===== src/rtl/fetch_redirect_unit.sv =====
// ---------------------------------------------------------------------------
// fetch_redirect_unit
//
// Instruction-fetch front end. Owns the program counter, issues single-word
// reads to instruction memory over a req/gnt + rvalid interface, and buffers
// {pc, instr} pairs for decode behind a valid/ready handshake. A redirect
// from the jump/branch unit flushes everything buffered or in flight and
// restarts fetch at the (word-aligned) target.
//
// Ports
//   clk           system clock, rising edge
//   reset_n       asynchronous active-low reset
//   jb_enable     redirect request, single-cycle pulse
//   jb_target_pc  redirect target address
//   imem_req      instruction memory read request
//   imem_addr     read address (word aligned)
//   imem_gnt      memory accepted the request this cycle
//   imem_rvalid   read data valid (in order, at least one cycle after gnt)
//   imem_rdata    instruction word
//   if_valid      {if_pc, if_instr} valid to decode
//   if_pc         pc of the presented instruction
//   if_instr      presented instruction
//   if_ready      decode accepts the head entry when if_valid & if_ready
//   misalign_err  one-cycle pulse after a redirect whose target[1:0] != 0
// ---------------------------------------------------------------------------
module fetch_redirect_unit #(
  parameter logic [31:0] RESET_PC   = 32'h0000_0000,
  parameter int          FIFO_DEPTH = 2
) (
  input  logic        clk,
  input  logic        reset_n,
  input  logic        jb_enable,
  input  logic [31:0] jb_target_pc,
  output logic        imem_req,
  output logic [31:0] imem_addr,
  input  logic        imem_gnt,
  input  logic        imem_rvalid,
  input  logic [31:0] imem_rdata,
  output logic        if_valid,
  output logic [31:0] if_pc,
  output logic [31:0] if_instr,
  input  logic        if_ready,
  output logic        misalign_err
);

  localparam int PTR_W = (FIFO_DEPTH > 1) ? $clog2(FIFO_DEPTH) : 1;
  localparam int CNT_W = $clog2(FIFO_DEPTH + 1);
  localparam logic [CNT_W-1:0] FULL_COUNT = CNT_W'(FIFO_DEPTH);

  typedef enum logic [1:0] {
    S_REQ  = 2'd0,  // may issue a read for fetch_pc
    S_WAIT = 2'd1,  // one read outstanding, its data will be kept
    S_DROP = 2'd2   // one read outstanding, its data will be discarded
  } state_t;

  // -------------------------------------------------------------------------
  // State
  // -------------------------------------------------------------------------
  state_t             state_reg;
  state_t             state_next;
  logic [31:0]        fetch_pc_reg;
  logic [31:0]        fetch_pc_next;
  logic [31:0]        req_pc_reg;     // pc of the read currently in flight
  logic [CNT_W-1:0]   count_reg;
  logic [CNT_W-1:0]   count_next;
  logic [PTR_W-1:0]   wr_ptr_reg;
  logic [PTR_W-1:0]   wr_ptr_next;
  logic [PTR_W-1:0]   rd_ptr_reg;
  logic [PTR_W-1:0]   rd_ptr_next;
  logic               misalign_reg;

  // Fetch buffer storage; not reset because the outputs are qualified by
  // the entry count.
  logic [31:0]        pc_mem    [FIFO_DEPTH];
  logic [31:0]        instr_mem [FIFO_DEPTH];
  logic [FIFO_DEPTH-1:0] wr_sel;

  // -------------------------------------------------------------------------
  // Handshake decode
  // -------------------------------------------------------------------------
  logic fifo_full;
  logic grant;
  logic push;
  logic pop;

  assign fifo_full = (count_reg == FULL_COUNT);

  // The request is a decode of registered state, which would read as 1
  // while reset is held (state resets to S_REQ with an empty buffer). It is
  // qualified with reset_n so the memory sees no request during reset and
  // the first request appears as soon as reset is released.
  assign imem_req  = reset_n && (state_reg == S_REQ) && !fifo_full;
  assign imem_addr = fetch_pc_reg;
  assign grant     = imem_req && imem_gnt;

  // A redirect in the same cycle voids both the incoming word and any pop:
  // the whole buffer is being discarded anyway.
  assign push = (state_reg == S_WAIT) && imem_rvalid && !jb_enable;
  assign pop  = if_valid && if_ready && !jb_enable;

  // -------------------------------------------------------------------------
  // Next-state logic
  // -------------------------------------------------------------------------
  always_comb begin
    state_next    = state_reg;
    fetch_pc_next = fetch_pc_reg;

    case (state_reg)
      S_REQ:   if (grant)       state_next = S_WAIT;
      S_WAIT:  if (imem_rvalid) state_next = S_REQ;
      S_DROP:  if (imem_rvalid) state_next = S_REQ;
      default:                  state_next = S_REQ;
    endcase

    if (grant) begin
      // Natural 32-bit wrap takes 0xFFFF_FFFC to 0.
      fetch_pc_next = fetch_pc_reg + 32'd4;
    end

    // Redirect overrides everything above. Any read that is (or just became)
    // outstanding must still be retired, so it is tracked in S_DROP until
    // its rvalid arrives.
    if (jb_enable) begin
      fetch_pc_next = {jb_target_pc[31:2], 2'b00};
      case (state_reg)
        S_REQ:   state_next = grant       ? S_DROP : S_REQ;
        S_WAIT:  state_next = imem_rvalid ? S_REQ  : S_DROP;
        S_DROP:  state_next = imem_rvalid ? S_REQ  : S_DROP;
        default: state_next = S_REQ;
      endcase
    end
  end

  always_comb begin
    count_next  = count_reg;
    wr_ptr_next = wr_ptr_reg;
    rd_ptr_next = rd_ptr_reg;

    if (jb_enable) begin
      count_next  = '0;
      wr_ptr_next = '0;
      rd_ptr_next = '0;
    end else begin
      if (push) wr_ptr_next = wr_ptr_reg + PTR_W'(1);
      if (pop)  rd_ptr_next = rd_ptr_reg + PTR_W'(1);
      case ({push, pop})
        2'b10:   count_next = count_reg + CNT_W'(1);
        2'b01:   count_next = count_reg - CNT_W'(1);
        default: count_next = count_reg;
      endcase
    end
  end

  // -------------------------------------------------------------------------
  // Registers
  // -------------------------------------------------------------------------
  always_ff @(posedge clk or negedge reset_n) begin
    if (!reset_n) begin
      state_reg    <= S_REQ;
      fetch_pc_reg <= RESET_PC;
      req_pc_reg   <= RESET_PC;
      count_reg    <= '0;
      wr_ptr_reg   <= '0;
      rd_ptr_reg   <= '0;
      misalign_reg <= 1'b0;
    end else begin
      state_reg    <= state_next;
      fetch_pc_reg <= fetch_pc_next;
      count_reg    <= count_next;
      wr_ptr_reg   <= wr_ptr_next;
      rd_ptr_reg   <= rd_ptr_next;
      misalign_reg <= jb_enable && (jb_target_pc[1:0] != 2'b00);
      if (grant) begin
        req_pc_reg <= fetch_pc_reg;
      end
    end
  end

  // -------------------------------------------------------------------------
  // Fetch buffer
  // -------------------------------------------------------------------------
  genvar gi;
  generate
    for (gi = 0; gi < FIFO_DEPTH; gi++) begin : g_wr_sel
      assign wr_sel[gi] = push && (wr_ptr_reg == PTR_W'(gi));
    end
  endgenerate

  always_ff @(posedge clk) begin
    for (int i = 0; i < FIFO_DEPTH; i++) begin
      if (wr_sel[i]) begin
        pc_mem[i]    <= req_pc_reg;
        instr_mem[i] <= imem_rdata;
      end
    end
  end

  // Head entry is presented straight from the registered buffer, so a word
  // arriving on rvalid in cycle N is visible to decode in cycle N+1. The
  // data outputs read as zero whenever nothing is valid, which keeps stale
  // entries off the bus after a flush.
  assign if_valid     = (count_reg != '0);
  assign if_pc        = if_valid ? pc_mem[rd_ptr_reg]    : 32'd0;
  assign if_instr     = if_valid ? instr_mem[rd_ptr_reg] : 32'd0;
  assign misalign_err = misalign_reg;

endmodule


===== config.mk =====
export PLATFORM = ihp-sg13g2
export DESIGN_NAME = fetch_redirect_unit
export DESIGN_NICKNAME = d
export VERILOG_FILES = /design/src/rtl/fetch_redirect_unit.sv
export SDC_FILE = /design/constraint.sdc
export NUM_CORES = 1
export LEC_CHECK = 0
export BUFFER_PORTS_ARGS = -buffer_cell sg13g2_buf_4
export CELL_PAD_IN_SITES_DETAIL_PLACEMENT = 1
export CELL_PAD_IN_SITES_GLOBAL_PLACEMENT = 2
export CORE_ASPECT_RATIO = 1.2
export CORE_UTILIZATION = 39
export CTS_CLUSTER_DIAMETER = 100
export CTS_CLUSTER_SIZE = 4
export DETAILED_ROUTE_END_ITERATION = 12
export GPL_ROUTABILITY_DRIVEN = 0
export PLACE_DENSITY = 0.79
export REMOVE_ABC_BUFFERS = 1
export SYNTH_ARGS = -nofsm -noshare
export SYNTH_HDL_FRONTEND = slang
export SYNTH_SLANG_ARGS = --single-unit

===== constraint.sdc =====
create_clock -name clk -period 1.5 [get_ports clk]
set_input_delay 0.3 -clock clk [delete_from_list [all_inputs] [get_ports clk]]
set_output_delay 0.3 -clock clk [all_outputs]
set_load 0.1 [all_outputs]

==> summary.md, run 1 <==
| Metric | Value |
|---|---|
| Latest clock arrival within the worst-skew pair | `0.37 ns` |
| Post-DP HPWL | `26.2 mm` |
| First DRT Iteration DRCs | `242` |
| Share of layout cells above drive strength 1 | `30.0%` |
| Die Ht | `260 µm` |
| Nets | `1256` |
| Clock Tree Root | `buf_8` |
| Tot GR Track Use | `7.79%` |
| Slew @ Worst Pin | `0.366 ns` |
| I/O Buffers | `164` |
| Crit. End Element | `output port` |
| Fin area | `23000 µm²` |
| Pins over their fanout limit | `1` |
| Violated checks | `fanout limit` |
| Top cell type's share of synthesized area | `56.9%` |
| Reg clk slew, reported paths | `0.03 ns` |
| Placed cell area | `20200 µm²` |
| Seq pwr share | `56.6%` |
| Crit path time final | `1.46 ns` |
| Crit Path Max Fanout | `7` |
| Most frequent cells after synthesis | `dfrbpq_1, mux2_1, nand2_1` |
| Largest net degree at the start of global routing | `17` |
| CP max stage cell | `dfrbpq_2` |
| Hold Path End | `imem_addr[9]` |
| Hold Path Stages | `3` |
| Clk pwr share | `31.4%` |
| Top Ports | `169` |
| Final setup viols | `0` |
| Area leader, netlist | `dfrbpq_1` |
| Initial antenna violation count | `0` |
| Yosys cell types | `32` |
| Total internal power | `12.2 mW` |
| CTS tree | `built` |
| DR WL Metal4 | `140 µm` |
| Clk_skew | `0.0151 ns` |
| Top flop regs | `instr_mem: 64 flops, pc_mem: 60 flops` |
| DRT antenna net count | `0` |
| Post-Syn Area | `16400 µm²` |
| Drt first pass iters | `4` |
| Tcrit/Tclk final | `97.3%` |
| Worst endpoint data arrival time | `1.16 ns` |
| Mapped Cells | `789` |
| Cell Rows | `59` |
| Hold Fails Final Rpt | `0` |
| P&R area growth vs syn | `39.9%` |
| NetSw | `2.92 mW` |
| Slew Limit Headroom | `85.4%` |
| Initial core utilization | `39.5%` |
| CTS H-Tree Depth | `5` |
| Comb pwr share | `11.9%` |
| Hold Startpoint | `jb_target_pc[9]` |
| Critical path's most frequent cell | `buf_8` |
| Reg2reg start | `imem_addr[16]` |
| Sink Count | `191` |
| RSZ-0062 raised after global routing | `true` |
| Top post-synthesis cells by area | `dfrbpq_1, mux2_1, nand2_1, a21oi_1, nand2b_1` |
| Hold_ws | `0.0878 ns` |
| Worst min path class | `input port to register` |
| Remaining DRCs | `0` |
| WL/cell | `28.6 µm` |
| DR WL Metal3 | `15.3 mm` |
| R2R Path End | `imem_addr[28]` |
| CP startpoint kind | `register` |
| Grt total ovfl | `0` |
| Fillcell total | `2532` |
| Crit path cell chain | `buf_8, buf_8, buf_8, nand2b_1, a21oi_2, buf_8` |
| First-pass GRT wire length | `52.2 mm` |
| Hold-fix buffers, CTS | `0` |
| Via count | `6392` |
| Largest Register | `instr_mem` |
| Number of global-route vias before repair | `7283` |
| Yosys warnings | `1` |
| CTS Buffer Depth | `3` |
| Power Dens Cells | `657 nW/µm²` |
| Total wire length | `33.8 mm` |
| Core area | `41600 µm²` |
| Sw Ratio | `19.3%` |
| Critical path class | `register to output port` |
| WL Metal2 | `18.4 mm` |
| Top FF cell, synth | `dfrbpq_1` |
| Most common cell in the netlist | `dfrbpq_1` |
| Peak supply drop | `8150 µV` |
| R2R depth | `6` |
| Die Wd | `222 µm` |
| Largest register FFs | `64` |
| Synthesis-stage register bit count | `191` |
| Mean Syn Cell Area | `20.8 µm²` |
| Final Slew Violations | `0` |
| FF-to-FF setup slack | `0.15 ns` |
| Die area | `57800 µm²` |
| CP required | `1.20 ns` |
| Num tapcells | `0` |
| Leakage Power | `1270 nW` |
| Max Cap Violations | `0` |
| Status | `complete, but fails checks` |
| FMAX | `685 MHz` |
| Vias per inst | `5.39` |
| Post-synthesis sequential area ratio | `56.9%` |
| Max incr delay on CP | `0.20 ns` |
| Clock buffer count from CTS | `49` |
| N_diodes | `0` |
worst max-delay path: cells and delay by family, from the launching register on:
kind / cells / cell delay [ns]
simple gates: 1 / 0.10
buf+inv: 4 / 0.39
flops: 1 / 0.20
compound gates: 1 / 0.09
per-stage QoR:
stage                     utilization, %  setup WS [ns]  cells  total power [mW]  TNS, ns
final                               55.2         0.0401   1185              15.1        0
after detailed placement            48.4         0.0159   1130              10.3        0
after global routing                55.2        -0.0847   1185              15.7    -2.82
after CTS                           54.6        -0.0119   1180              15.2  -0.0588
after floorplan                        -          -2.51    850              9.70  -403.10
after global placement              48.4         0.0298   1130              10.3        0
repair_timing:
action | in CTS | in global routing
gates resized for setup | 159 | 31
setup buffers | 0 | 5
pin swaps | 11 | 43
endpoints found under the setup margin | 60 | 66
area by class of cell:
type                            count  area (µm²)  share of cell area [%]
Clock inverter                      1        5.44                  0.0237
Tie cell                          128         929                    4.04
Inverter                           11        59.9                   0.260
Sequential cell                   191        9360                    40.7
Multi-Input combinational cell    520        6640                    28.9
Clock buffer                       49        1500                    6.54
Timing Repair Buffer              285        4510                    19.6
cells in the final DEF (no fill, tap or decap), types with 2 or more instances in the layout:
| cell | netlist | final |
|---|---|---|
| tielo | 1 | 4 |
| and4_1 | 3 | 3 |
| o21ai_1 | 36 | 36 |
| nand2b_1 | 63 | 63 |
| nand3_1 | 8 | 8 |
| buf_16 | 2 | 18 |
| a21o_1 | 2 | 2 |
| buf_8 | 4 | 126 |
| and2_1 | 5 | 5 |
| tiehi | 1 | 124 |
| xor2_1 | 8 | 8 |
| nand2_2 | 0 | 4 |
| xnor2_1 | 25 | 25 |
| nor3_1 | 9 | 9 |
| buf_1 | 31 | 62 |
| nor4_2 | 12 | 12 |
| dfrbpq_1 | 191 | 188 |
| a21oi_1 | 63 | 3 |
| nor4_1 | 6 | 6 |
| dfrbpq_2 | 0 | 3 |
| nand4_1 | 11 | 11 |
| a21oi_2 | 0 | 60 |
| nand2_1 | 105 | 101 |
| buf_4 | 8 | 112 |
| mux2_1 | 150 | 150 |
| nor2_1 | 7 | 6 |
| inv_1 | 11 | 12 |
| buf_2 | 17 | 16 |
| and3_1 | 2 | 2 |
cells by family after synthesis:
kind of cell    Yosys count  share of synthesized area, %
buf+inv                  76                          4.77
other cells               2                        0.0883
simple gates            235                          13.1
xor+xnor                 33                          2.91
mux                     151                          16.7
compound gates          101                          5.62
flops                   191                          56.9
power by group through the flow:
stage | logic (mW) | registers (mW) | clock network [mW]
after CTS | 1.80 | 8.57 | 4.83
final | 1.81 | 8.56 | 4.75
after global routing | 1.96 | 8.65 | 5.06
after floorplan | 0.954 | 8.75 | 0
after detailed placement | 1.68 | 8.63 | 0
after global placement | 1.65 | 8.61 | 0
how the worst max path moves through the flow:
stage                     start               to  slack [ns]
global route         rd_ptr_reg      if_instr[6]       -0.08
floorplan           imem_rvalid  instr_mem[0][0]       -2.51
global placement    imem_rvalid    pc_mem[0][22]        0.03
detailed placement  imem_rvalid    pc_mem[0][30]        0.02
finish               rd_ptr_reg     if_instr[18]        0.04
CTS                  rd_ptr_reg        if_pc[26]       -0.01
layer usage:
metal	GRT usage [%]	share of wire, %	vias up
Metal4	0	0.41	0
Metal1	-	-	3523
Metal2	18.5	54	2853
Metal3	13.0	45	16
Metal5	0	0	-
Note: power is estimated with default switching activity, not from simulation.
==> inputs of run 2 (changes only) <==
RECOVER_POWER = 50   (was not set)
==> run 2 against run 1 <==
  * The run still ends with fanout limit unresolved
  * Sequential power about the same
  * Global-route usage stayed put
  * Worst setup slack got worse by 0.017 ns
  * Die area unchanged
  * Sequential cell count unchanged
  * Via count up 0.13%
  * Register-to-register slack worse by 0.02 ns
  * Critical path type unchanged
==> summary.md, run 2 (synthesized netlist as in run 1, its figures left out) <==
| Metric | Value |
|---|---|
| Total wire length | `33.9 mm` |
| CP startpoint kind | `register` |
| Remaining DRCs | `0` |
| FMAX | `677 MHz` |
| Largest net degree at the start of global routing | `17` |
| Core Util, Final | `54.7%` |
| Slew @ Worst Pin | `0.454 ns` |
| Cell Rows | `59` |
| Largest register FFs | `64` |
| Reg clk slew, reported paths | `0.03 ns` |
| Setup TNS | `0 ns` |
| Num tapcells | `0` |
| Peak supply drop | `8150 µV` |
| Power Total | `15.1 mW` |
| Leakage Power | `1270 nW` |
| Tcrit/Tclk final | `98.5%` |
| CTS Buffer Depth | `3` |
| Seq pwr share | `56.7%` |
| Max incr delay on CP | `0.23 ns` |
| Clock buffer count from CTS | `49` |
| Die Ht | `260 µm` |
| WL/cell | `28.6 µm` |
| I/O Buffers | `164` |
| Slew Limit Headroom | `81.9%` |
| DR WL Metal3 | `15.4 mm` |
| RSZ-0062 raised after global routing | `true` |
| Buffers plus inverters on the worst setup path | `4` |
| Core area | `41600 µm²` |
| Worst min path class | `input port to register` |
| N_diodes | `0` |
| Fin area | `22800 µm²` |
| Largest Register | `instr_mem` |
| Power Dens Cells | `662 nW/µm²` |
| WL Metal2 | `18.3 mm` |
| P&R area growth vs syn | `38.5%` |
| Comb pwr share | `11.7%` |
| Total internal power | `12.2 mW` |
| Placed cell area | `20200 µm²` |
| Most frequent cells in the layout | `dfrbpq_1, mux2_1, buf_8, tiehi, nand2_1` |
| Max Cap Violations | `0` |
| Clk pwr share | `31.5%` |
| CTS H-Tree Depth | `5` |
| Worst endpoint data arrival time | `1.18 ns` |
| Commonest non-fill, non-tap cell in the layout | `dfrbpq_1` |
| CP max stage cell | `dfrbpq_1` |
| Final Non-Filler Cells | `1185` |
| Final Slew Violations | `0` |
| Die Wd | `222 µm` |
| Top flop regs | `instr_mem: 64 flops, pc_mem: 60 flops` |
| Crit. End Element | `output port` |
| Share of layout cells above drive strength 1 | `27.8%` |
| Latest clock arrival within the worst-skew pair | `0.38 ns` |
| Critical path's most frequent cell | `buf_8` |
| CTS tree | `built` |
| Drt first pass iters | `4` |
| Nets | `1256` |
| Final setup viols | `0` |
| DRT antenna net count | `0` |
| Violated checks | `fanout limit` |
| First DRT Iteration DRCs | `258` |
| Via count | `6400` |
| Final worst setup slack | `0.0227 ns` |
| Clock Tree Root | `buf_8` |
| NetSw | `2.92 mW` |
| Top Ports | `169` |
| Number of global-route vias before repair | `7283` |
| Grt total ovfl | `0` |
| Status | `complete, but fails checks` |
| Clk_skew | `0.0153 ns` |
| Die area | `57800 µm²` |
| Initial core utilization | `39.5%` |
| CP delay by family, top | `buffers and inverters` |
| Crit Path Max Fanout | `7` |
| Critical path class | `register to output port` |
| Initial antenna violation count | `0` |
| Post-DP HPWL | `26.2 mm` |
| CP required | `1.20 ns` |
| Sink Count | `191` |
| DR WL Metal4 | `209 µm` |
| Crit path cell chain | `nor2_2, buf_8, buf_8, buf_2, a21oi_2, buf_8` |
| DP Worst Slack | `0.0159 ns` |
| Crit path time final | `1.48 ns` |
| Sw Ratio | `19.4%` |
| Hold Fails Final Rpt | `0` |
| Vias per inst | `5.40` |
| Hold_ws | `0.0866 ns` |
| Pins over their fanout limit | `1` |
| First-pass GRT wire length | `52.2 mm` |
| Dpl cells | `1130` |
| Tot GR Track Use | `7.79%` |
## run 2: cell count changes in the layout (fill, tap and decap cells not counted)
cell	before	now
buf_1	62	87
buf_16	18	17
buf_4	112	90
buf_8	126	124
dfrbpq_1	188	189
dfrbpq_2	3	2
## run 2: area by class of cell
type,instances,area (µm²)
clock buffers,49,1500
clock inverters,1,5.44
fillers,2549,18900
inverters,11,59.9
multi-input cells,520,6640
flip-flops and latches,191,9360
tie cells,128,929
repair buffers,285,4270
## run 2: worst register-to-register path, stage delays in order (launching register included)
cell and delay (ns):
dfrbpq_1 0.21, nand3b_1 0.14, nor3_1 0.19, buf_1 0.17
buf_2 0.21, buf_1 0.16, mux2_1 0.17
## run 2: power by group through the flow
stage | Combinational [mW] | Clock [mW] | Sequential, mW
after floorplan | 0.954 | 0 | 8.75
after detailed placement | 1.68 | 0 | 8.63
after global routing | 1.92 | 5.06 | 8.64
final | 1.77 | 4.75 | 8.55
after CTS | 1.80 | 4.83 | 8.57
after global placement | 1.65 | 0 | 8.61
## run 2: path summary, 6_finish.rpt
kind	start	to	slack, ns	cells after the start
worst max-delay path	count_reg[1]	if_instr[15]	0.02	6
worst min-delay path	jb_target_pc[10]	imem_addr[10]	0.09	3
worst max register to register	state_reg[0]	instr_mem[0][30]	0.13	6
worst min register to register	req_pc_reg[13]	req_pc_reg[13]	0.29	2
max in group asynchronous	reset_n	req_pc_reg[2]	0.52	4
min in group asynchronous	reset_n	wr_ptr_reg	0.25	1
## run 2: what timing repair did
action                     in CTS  in global routing
hold buffers                    0                  0
setup endpoints to repair      60                 66
setup buffers                   0                  5
gates resized for setup       159                 31
cloned                          0                  0
pin swaps                      11                 43
## run 2: routing by layer
metal	vias to the layer above	part of all wire, %	GRT usage, %
Metal5	-	0	0
Metal4	0	0.62	0
Metal3	25	45	13.0
Metal2	2850	54	18.5
Metal1	3525	-	-
==> inputs of run 3 (changes only) <==
ABC_AREA = 1   (was not set)
CORE_UTILIZATION = 36   (was 39)
==> run 3 against run 2 <==
  * The run ends with fanout limit, setup timing unresolved
  * Clock power is essentially flat
  * Final cell count grew 26%
  * Power grew 39%
  * Via count grew 23%
  * Register-to-register slack lost 0.85 ns
  * Combinational power grew to 3.9 times the previous value
  * Worst hold slack gained 0.020 ns
  * Synthesized cell count grew 29%
  * Global-route usage grew 0.36 points
  * Critical path type is now register to register
==> summary.md, run 3 <==
| Metric | Value |
|---|---|
| Top flop regs | `instr_mem: 64 flops, pc_mem: 60 flops` |
| Die Wd | `227 µm` |
| Nets | `1569` |
| Power Dens Cells | `895 nW/µm²` |
| Metal2 GRT Util | `20.2%` |
| Reg clk slew, reported paths | `0.03 ns` |
| Clock buffer count from CTS | `49` |
| Metal4 GRT Util | `0.00727%` |
| Slew Limit Headroom | `82.6%` |
| Hold Startpoint | `jb_target_pc[1]` |
| Status | `complete, but fails checks` |
| Num tapcells | `0` |
| Max Cap Violations | `0` |
| Most common cell in the netlist | `o21ai_1` |
| Most used routing layer | `Metal2` |
| Most frequent cells after synthesis | `o21ai_1, dfrbpq_1, nand2_1` |
| Worst min path class | `input port to register` |
| Die Ht | `266 µm` |
| Total wire length | `36.9 mm` |
| Leakage Power | `1310 nW` |
| Register area | `9360 µm²` |
| Sink Count | `191` |
| CP max stage cell | `dfrbpq_1` |
| Final Slew Violations | `0` |
| Worst endpoint data arrival time | `2.48 ns` |
| FF-to-FF setup slack | `-0.72 ns` |
| Share of layout cells above drive strength 1 | `22.7%` |
| Core area | `43500 µm²` |
| Clk_skew | `0.0100 ns` |
| CP startpoint | `imem_addr[3]` |
| Most frequent cells in the layout | `o21ai_1, dfrbpq_1, nand2_1` |
| Hold_ws | `0.107 ns` |
| Latest clock arrival within the worst-skew pair | `0.38 ns` |
| WL/cell | `24.6 µm` |
| Largest Register | `instr_mem` |
| Top post-synthesis cells by area | `dfrbpq_1, o21ai_1, nand2_1, inv_1, a21oi_1` |
| CTS H-Tree Depth | `5` |
| CTS Buffer Depth | `3` |
| Initial antenna violation count | `0` |
| Die area | `60500 µm²` |
| Crit. End Element | `register` |
| Power Total | `21.0 mW` |
| Area occupied by multi-input gates | `5590 µm²` |
| Pins over their fanout limit | `1` |
| I/O Buffers | `164` |
| P&R area growth vs syn | `46.9%` |
| Cell Rows | `60` |
| FMAX | `450 MHz` |
| Largest register FFs | `64` |
| Hold-fix buffers, CTS | `0` |
| DRT antenna net count | `0` |
| Initial core utilization | `36.7%` |
| Mapped Cells | `1020` |
| Yosys cell types | `21` |
| CP startpoint kind | `register` |
| CP required | `1.75 ns` |
| Crit Path Max Fanout | `3` |
| Crit path cell chain | `nand2_2, nor3_2, nand4_1, nor3_2, nand4_1, buf_2, nor3_2, nand4_1, nor3_2, nand3_1, nor3_2, nand3_1, buf_4, nor3_2, nand2_2, nand2_1, nand3_1, nand2_1` |
| Post-Syn Area | `16000 µm²` |
| Top FF cell, synth | `dfrbpq_1` |
| Critical path's most frequent cell | `nor3_2` |
| Critical path class | `register to register` |
| Remaining DRCs | `0` |
| CTS tree | `built` |
| Final setup viols | `29` |
| Crit path time final | `2.22 ns` |
| Area leader, netlist | `dfrbpq_1` |
| Violated checks | `fanout limit, setup timing` |
| Number of global-route vias before repair | `8632` |
| Largest net degree at the start of global routing | `17` |
| Peak supply drop | `12800 µV` |
| Max incr delay on CP | `0.19 ns` |
| Reg2reg start | `imem_addr[3]` |
| Yosys warnings | `1` |
| Hold Fails Final Rpt | `0` |
| Drt first pass iters | `4` |
| Post-DP HPWL | `28.1 mm` |
| First-pass GRT wire length | `57.4 mm` |
| RSZ-0062 raised after global routing | `true` |
| Top cell type's share of synthesized area | `58.5%` |
| Tot GR Track Use | `8.14%` |
| Top Ports | `169` |
| Tcrit/Tclk final | `148%` |
| N_diodes | `0` |
| Via count | `7876` |
| Final worst setup slack | `-0.724 ns` |
| Commonest non-fill, non-tap cell in the layout | `o21ai_1` |
| Post-synthesis sequential area ratio | `58.5%` |
| Mean Syn Cell Area | `15.7 µm²` |
| Synthesis-stage register bit count | `191` |
| Fillcell total | `2882` |
| Clock Tree Root | `buf_8` |
| GR Util Metal3 | `13.0%` |
| Slew @ Worst Pin | `0.435 ns` |
| First DRT Iteration DRCs | `250` |
| Grt total ovfl | `0` |
| Vias per inst | `5.26` |
run 3: changes by cell type in the layout (fill, tap and decap cells not counted), sizes merged, moves of 8 or more:
cell	previous run	this run
o21ai	36	240
a21oi	63	78
mux2	151	0
nor2	7	25
nand2b	63	6
nand2	105	183
nor4	18	0
xnor2	25	13
inv	12	161
buf	334	419
nand4	11	3
a22oi	0	25
run 3: final cells by class:
| cell class | count | share of cell area [%] |
|---|---|---|
| Timing Repair Buffer | 370 | 22.2 |
| Tie cell | 128 | 3.96 |
| Sequential cell | 191 | 39.9 |
| Inverter | 160 | 3.75 |
| Multi-Input combinational cell | 599 | 23.8 |
| Clock buffer | 49 | 6.40 |
| Clock inverter | 1 | 0.0232 |
run 3: report_power, final:
part,total [mW],switching (mW),internal [mW]
Combinational,6.91,4.27,2.64
Sequential,9.34,0.476,8.86
Clock,4.77,1.60,3.17
Total,21.0,6.34,14.7
run 3: timing repair:
action / CTS / global route
endpoints found under the setup margin: 77 / 86
resized for setup: 165 / 67
setup buffers: 62 / 22
pin swaps: 5 / 13
endpoints found under the hold margin: 0 / 0
run 3: logic make-up after synthesis:
kind of cell           synth area share, %
AND/OR/NAND/NOR                       11.8
other                               0.0908
AO/OA/AOI/OAI                         19.7
XOR/XNOR                              1.27
flip-flops                            58.5
buffers and inverters                 8.56
run 3: final timing paths:
kind                                  end  cells after the start
setup / recovery            imem_addr[31]                     18
hold / removal               misalign_err                      3
setup reg to reg            imem_addr[31]                     18
hold reg to reg            req_pc_reg[29]                      2
max in group asynchronous   imem_addr[16]                      4
min in group asynchronous   imem_addr[28]                      2
run 3: layer usage:
layer | vias up | routed length, µm | share of wire, %
Metal1 | 4292 | - | -
Metal2 | 3559 | 20600 | 56
Metal3 | 25 | 16200 | 44
Metal4 | 0 | 73 | 0.20
Metal5 | - | 0 | 0
run 3: per-stage QoR:
| step | util (%) | TNS (ns) | cells | area [µm²] | setup slack [ns] |
|---|---|---|---|---|---|
| finish | 53.9 | -9.75 | 1498 | 23500 | -0.724 |
| global route | 53.9 | -15.82 | 1498 | 23500 | -0.893 |
| CTS | 52.9 | -8.27 | 1494 | 23000 | -0.614 |
| detailed placement | 46.2 | -5.46 | 1405 | 20100 | -0.660 |
| global placement | 46.2 | -3.62 | 1405 | 20100 | -0.509 |
| floorplan | - | -360.97 | 1078 | 16400 | -2.03 |
run 3: critical path, delay by kind of cell (launching register included):
| kind | cells | cell delay (ns) |
|---|---|---|
| buffers and inverters | 2 | 0.22 |
| AND/OR/NAND/NOR | 16 | 1.71 |
| flip-flops | 1 | 0.19 |
